--- src/rtl/cache_miss_ctrl.sv ---
`default_nettype none
// ============================================================================
// Module   : cache_miss_ctrl
// Brief    : Miss-handling / refill controller for a 4-way set-associative
//            cache. Victim = lowest invalid way, otherwise tree-PLRU.
//            Optional hit/miss counters enabled by macro CACHE_MISS_PERF_EN.
// Revision : 1.0 - initial release
// ============================================================================
module cache_miss_ctrl #(
    parameter int ADDR_WIDTH  = 8,
    parameter int TAG_WIDTH   = 4,
    parameter int INDEX_WIDTH = 4,
    parameter int WAY_NUM     = 4,
    parameter int LINE_WORDS  = 4,
    parameter int DATA_WIDTH  = 32
) (
    input  logic                                     clk,
    input  logic                                     rst_n,
    input  logic                                     req_valid,
    input  logic [ADDR_WIDTH-1:0]                    req_addr,
    output logic                                     req_ready,
    input  logic [WAY_NUM-1:0]                       hit_en,
    output logic                                     resp_valid,
    output logic                                     resp_hit,
    output logic [WAY_NUM-1:0]                       resp_way,
    output logic                                     mem_req_valid,
    output logic [ADDR_WIDTH+$clog2(LINE_WORDS)-1:0] mem_req_addr,
    input  logic                                     mem_req_ready,
    input  logic                                     mem_rdata_valid,
    input  logic [DATA_WIDTH-1:0]                    mem_rdata,
    output logic                                     refill_we,
    output logic [$clog2(LINE_WORDS)-1:0]            refill_word,
    output logic [DATA_WIDTH-1:0]                    refill_wdata,
    output logic                                     read_main_memory_en,
    output logic [ADDR_WIDTH-1:0]                    addr_to_main_memory,
    output logic [$clog2(WAY_NUM)+1:0]               replaced_way,
    output logic [15:0]                              perf_hit_cnt,
    output logic [15:0]                              perf_miss_cnt
);

    localparam int c_line_num = 2**INDEX_WIDTH;
    localparam int c_word_w   = $clog2(LINE_WORDS);
    localparam int c_way_w    = $clog2(WAY_NUM);
    localparam int c_code_w   = c_way_w + 2;
    localparam logic [c_word_w-1:0] c_last_word = c_word_w'(LINE_WORDS - 1);

    function automatic logic [c_way_w-1:0] lowest_way(input logic [WAY_NUM-1:0] v);
        lowest_way = '0;
        for (int i = WAY_NUM - 1; i >= 0; i--) begin
            if (v[i]) lowest_way = c_way_w'(i);
        end
    endfunction

    function automatic logic [WAY_NUM-1:0] way_onehot(input logic [c_way_w-1:0] w);
        way_onehot    = '0;
        way_onehot[w] = 1'b1;
    endfunction

    // Tree bits are {b2, b1, b0}: b0 picks the pair, b1/b2 pick within it.
    function automatic logic [c_way_w-1:0] plru_victim(input logic [2:0] t);
        if (t[0]) plru_victim = t[2] ? c_way_w'(3) : c_way_w'(2);
        else      plru_victim = t[1] ? c_way_w'(1) : c_way_w'(0);
    endfunction

    function automatic logic [2:0] plru_touch(input logic [2:0] t,
                                              input logic [c_way_w-1:0] w);
        plru_touch = t;
        case (w)
            c_way_w'(0): begin plru_touch[0] = 1'b1; plru_touch[1] = 1'b1; end
            c_way_w'(1): begin plru_touch[0] = 1'b1; plru_touch[1] = 1'b0; end
            c_way_w'(2): begin plru_touch[0] = 1'b0; plru_touch[2] = 1'b1; end
            default:     begin plru_touch[0] = 1'b0; plru_touch[2] = 1'b0; end
        endcase
    endfunction

    typedef enum logic [2:0] {
        S_IDLE   = 3'd0,
        S_MREQ   = 3'd1,
        S_FILL   = 3'd2,
        S_COMMIT = 3'd3,
        S_RESP   = 3'd4
    } state_t;

    state_t                             state_q, state_d;
    logic [ADDR_WIDTH-1:0]              addr_q, addr_d;
    logic [c_way_w-1:0]                 victim_q, victim_d;
    logic [c_word_w-1:0]                cnt_q, cnt_d;
    logic                               hit_pulse_q, hit_pulse_d;
    logic [WAY_NUM-1:0]                 hit_way_q, hit_way_d;
    logic [c_line_num-1:0][WAY_NUM-1:0] valid_q, valid_d;
    logic [c_line_num-1:0][2:0]         plru_q, plru_d;

    logic [INDEX_WIDTH-1:0] w_req_idx;
    logic [INDEX_WIDTH-1:0] w_lat_idx;
    logic [WAY_NUM-1:0]     w_invalid;
    logic [c_way_w-1:0]     w_victim;
    logic [c_way_w-1:0]     w_hit_way;
    logic                   w_accept;
    logic                   w_hit;

    assign w_req_idx = req_addr[TAG_WIDTH +: INDEX_WIDTH];
    assign w_lat_idx = addr_q[TAG_WIDTH +: INDEX_WIDTH];
    assign w_invalid = ~valid_q[w_req_idx];
    assign w_hit_way = lowest_way(hit_en);
    assign w_victim  = (|w_invalid) ? lowest_way(w_invalid) : plru_victim(plru_q[w_req_idx]);
    assign w_accept  = (state_q == S_IDLE) && req_valid;
    assign w_hit     = |hit_en;

    always_comb begin
        state_d     = state_q;
        addr_d      = addr_q;
        victim_d    = victim_q;
        cnt_d       = cnt_q;
        hit_pulse_d = 1'b0;
        hit_way_d   = hit_way_q;
        valid_d     = valid_q;
        plru_d      = plru_q;
        case (state_q)
            S_IDLE: begin
                if (w_accept) begin
                    if (w_hit) begin
                        hit_pulse_d       = 1'b1;
                        hit_way_d         = way_onehot(w_hit_way);
                        plru_d[w_req_idx] = plru_touch(plru_q[w_req_idx], w_hit_way);
                    end else begin
                        addr_d   = req_addr;
                        victim_d = w_victim;
                        state_d  = S_MREQ;
                    end
                end
            end
            S_MREQ: begin
                if (mem_req_ready) begin
                    cnt_d   = '0;
                    state_d = S_FILL;
                end
            end
            S_FILL: begin
                if (mem_rdata_valid) begin
                    cnt_d = cnt_q + 1'b1;
                    if (cnt_q == c_last_word) state_d = S_COMMIT;
                end
            end
            S_COMMIT: begin
                valid_d[w_lat_idx][victim_q] = 1'b1;
                plru_d[w_lat_idx]            = plru_touch(plru_q[w_lat_idx], victim_q);
                state_d                      = S_RESP;
            end
            S_RESP: begin
                state_d = S_IDLE;
            end
            default: begin
                state_d = S_IDLE;
            end
        endcase
    end

    always_ff @(posedge clk) begin
        if (!rst_n) begin
            state_q     <= S_IDLE;
            addr_q      <= '0;
            victim_q    <= '0;
            cnt_q       <= '0;
            hit_pulse_q <= 1'b0;
            hit_way_q   <= '0;
            valid_q     <= '0;
            plru_q      <= '0;
        end else begin
            state_q     <= state_d;
            addr_q      <= addr_d;
            victim_q    <= victim_d;
            cnt_q       <= cnt_d;
            hit_pulse_q <= hit_pulse_d;
            hit_way_q   <= hit_way_d;
            valid_q     <= valid_d;
            plru_q      <= plru_d;
        end
    end

    assign req_ready           = (state_q == S_IDLE);
    assign resp_valid          = hit_pulse_q || (state_q == S_RESP);
    assign resp_hit            = hit_pulse_q;
    assign resp_way            = hit_pulse_q ? hit_way_q :
                                 ((state_q == S_RESP) ? way_onehot(victim_q) : '0);
    assign mem_req_valid       = (state_q == S_MREQ);
    assign mem_req_addr        = (state_q == S_MREQ) ? {addr_q, {c_word_w{1'b0}}} : '0;
    assign refill_we           = (state_q == S_FILL) && mem_rdata_valid;
    assign refill_word         = cnt_q;
    assign refill_wdata        = mem_rdata;
    assign read_main_memory_en = (state_q == S_COMMIT);
    assign addr_to_main_memory = (state_q == S_COMMIT) ? addr_q : '0;
    assign replaced_way        = (state_q == S_COMMIT) ? c_code_w'(way_onehot(victim_q)) : '0;

`ifdef CACHE_MISS_PERF_EN
    logic [15:0] perf_hit_q, perf_hit_d;
    logic [15:0] perf_miss_q, perf_miss_d;

    // Counters saturate rather than wrap.
    always_comb begin
        perf_hit_d  = perf_hit_q;
        perf_miss_d = perf_miss_q;
        if (w_accept && w_hit && (perf_hit_q != 16'hFFFF))
            perf_hit_d = perf_hit_q + 16'd1;
        if (w_accept && !w_hit && (perf_miss_q != 16'hFFFF))
            perf_miss_d = perf_miss_q + 16'd1;
    end

    always_ff @(posedge clk) begin
        if (!rst_n) begin
            perf_hit_q  <= '0;
            perf_miss_q <= '0;
        end else begin
            perf_hit_q  <= perf_hit_d;
            perf_miss_q <= perf_miss_d;
        end
    end

    assign perf_hit_cnt  = perf_hit_q;
    assign perf_miss_cnt = perf_miss_q;
`else
    assign perf_hit_cnt  = 16'd0;
    assign perf_miss_cnt = 16'd0;
`endif

endmodule
`default_nettype wire

--- config.mk ---
export PLATFORM = asap7
export DESIGN_NAME = cache_miss_ctrl
export DESIGN_NICKNAME = d
export VERILOG_FILES = /design/src/rtl/cache_miss_ctrl.sv
export SDC_FILE = /design/constraint.sdc
export NUM_CORES = 1
export LEC_CHECK = 0
export BUFFER_PORTS_ARGS = -buffer_cell BUFx4_ASAP7_75t_R
export CAP_MARGIN = 20
export CORE_MARGIN = 1.5
export CORE_UTILIZATION = 53
export CORNER = WC
export DETAILED_ROUTE_END_ITERATION = 10
export PLACE_DENSITY = 0.8
export SKIP_LAST_GASP = 1
export SLEW_MARGIN = 20
export SYNTH_ARGS = -nofsm -noshare
export SYNTH_HDL_FRONTEND = slang
export SYNTH_SLANG_ARGS = --single-unit
--- constraint.sdc ---
# times in ps, capacitances in fF
create_clock -name clk -period 450 [get_ports clk]
set_clock_uncertainty 10 [all_clocks]
set_input_delay 90 -clock clk [delete_from_list [all_inputs] [get_ports clk]]
set_output_delay 90 -clock clk [all_outputs]
set_load 0.5 [all_outputs]
==> results_dict.tcl <==
set metrics [dict create \
    status "finished with violations" \
    violations "negative setup slack" \
    final-hold-violation-count 0 \
    p_per_area_nw_per_um2 5200 \
    max_slew_margin 0.466 \
    final_area_um2 146 \
    clock.fmax_ghz 1.87 \
    initialDrtViolationCount 398 \
    tightest_slew_ps 171 \
    setup_viol_count_final 94 \
    design.die.area_um2 327 \
    clkLatencyLatePin_ps 126 \
    die_x_um 18.1 \
    drt.antenna.violating_nets 0 \
    crit_type "flop to output pin" \
    clock-sinks 132 \
    crit_path_end_kind "output pin" \
    cts_buffer_depth 2 \
    period_needed_ps 534 \
    cts_buffers 17 \
    routed_wl_um 3210 \
    synth-async-reset-ratio 0 \
    fin_nets 1231 \
    total_power_uw 758 \
    rsz0062_at_grt "true" \
    ctsHtreeMaxLevel 4 \
    place_area_um2 130 \
    synth-warning-count 1 \
    yosys-top-cells-count "BUFx2, DFFHQNx1, NAND2x1, INVx1" \
    grt_max_degree 57 \
    dr.pass1.iters 5 \
    synth_top_area_frac 0.319 \
    syn_to_final_growth_pct 20.9 \
    avgSynthCellArea_um2 0.116 \
    grt_use_total 0.112 \
    setup_ws_ps -83.8 \
    synth_most_common_cell "BUFx2" \
    utilization 0.651 \
    viasPerCell 7.86 \
    drive_above_1_share 0.514 \
    insertedDiodeCount 0 \
    overflow 0 \
    ys_top_cells_by_area "DFFHQNx1, OA211x2, NAND2x1" \
    worstSetupStartpointType "flop" \
    gp_congestion 0.611 \
    crit_start "state_q[2]$_SDFFE_PN0P_" \
    dp_slack_ps -95.9 \
    required_ps 350 \
    drcViolationCount 0 \
    ys_ff_latch 132 \
    syn-cell-area_um2 121 \
    total_leakage_power_nw 2310 \
    cts_tree "done" \
    grt_pass1_wl_um 4650 \
    die_h_um 18.1 \
    seq_area_frac_synth 0.319 \
    worst_hold_slack_ps 15.9 \
    root_buffer "BUFx4" \
    wire_per_inst_um 2.46 \
    r2r_start "addr_q[5]$_SDFFE_PN0P_" \
    hold_start "req_addr[1]" \
    peakVddDrop_mv 2.97 \
    start_util 0.539 \
    core-area_um2 224 \
    place_inst 1222 \
    hold_path_class "primary input to flop" \
    synth_cell_type_count 32 \
    cts.reportedPaths.clkPinSlew_ps 25 \
    setup_tns_ps -4685 \
    synth_top_area_cell "DFFHQNx1" \
    grt_pass1_vias 8799 \
    fill_cells 1021 \
    dr_total_vias 10260 \
    worst_ep_arrival_time_ps 434 \
    ios 147 \
    ctsHoldBuffers 0 \
    io_buffers 48 \
    dp_hpwl_um 2150 \
    period_share 1.19 \
    rows 55 \
    fin_cells 1305 \
    drv_cap 0 \
    cp_max_fo 4 \
    slew_violations 0 \
    netlist_instances 1042 \
    synth_ff_type "DFFHQNx1" \
]
## worst paths after layout
| check | cells past startpoint | slack, ps | end |
|---|---|---|---|
| worst max-delay path | 6 | -84 | replaced_way[0] |
| worst min-delay path | 2 | 16 | addr_q[1]$_SDFFE_PN0P_ |
| worst max register to register | 7 | -72 | plru_q[19]$_SDFFE_PN0P_ |
| worst min register to register | 2 | 89 | plru_q[27]$_SDFFE_PN0P_ |
## what timing repair did
item                                    CTS  global route
endpoints found under the setup margin   82            99
pin swaps                                26            36
resized for setup                        91            79
cloned                                    3             3
setup buffers                            29            18
## registers in the layout, summed over array words and instances (netlist names)
register	cells
addr_q	8
hit_way_q	4
plru_q	48
refill_word	2
resp_hit	1
state_q	3
valid_q	64
victim_q	2
## per-layer routing
layer  GRT usage  routed length [um]  up-vias  part of all wire
M1             -                   -     3729                 -
M2         0.252                1010     5330              0.32
M3         0.235                1600     1005              0.50
M4        0.0264                 469      188              0.15
M5        0.0265                 119        8             0.037
M6      0.000569                   0        0                 0
M7             0                   0        -                 0
## critical path: stages (launching register included)
cell	delay, ps
DFFHQNx1	87
INVx2	19
OR3x2	72
BUFx6f	42
OR2x2	43
INVx2	19
BUFx6f	24
## final cells by class
| cell class | instances | area, um^2 | area share |
|---|---|---|---|
| multi-input combinational | 640 | 67.4 | 0.462 |
| sequential | 132 | 38.5 | 0.264 |
| timing repair buffer | 246 | 24.0 | 0.164 |
| inverter | 111 | 5.12 | 0.0351 |
| clock buffer | 20 | 4.13 | 0.0283 |
| tap | 110 | 3.21 | 0.0220 |
| clock inverter | 12 | 1.97 | 0.0135 |
| tie | 34 | 1.49 | 0.0102 |
## report_power, final
part	internal, mW	total, mW	leakage [nW]	switching, mW
Sequential	0.285	0.291	333	0.00610
Clock	0.166	0.297	109	0.131
Combinational	0.0849	0.171	1860	0.0838
Total	0.535	0.758	2310	0.221
## cells in the final DEF (no fill, tap or decap), types with 8 or more instances in the layout
cell type,n
BUFx2,125
NAND2x1,105
OR3x1,24
BUFx3,34
TIELOx1,34
BUFx4f,13
BUFx4,21
AO21x1,15
AND2x4,10
AND3x1,37
DFFHQNx1,131
INVx1,99
AO22x1,11
OA21x2,63
NOR2x2,20
AO32x1,21
BUFx6f,49
OA211x2,95
AND2x2,86
OR2x2,8
AO221x1,10
NOR2x1,35
BUFx10,17
OA33x2,11
OAI21x1,29
OR4x1,9
## kinds of logic after synthesis
group,count (synthesis),share of synthesized area
DFF,132,0.319
other,1,0.000363
buffers and inverters,271,0.148
and+or+nand+nor,364,0.267
AOI/OAI and AO/OA,274,0.266
No activity file was read; power rests on OpenSTA's default activity.
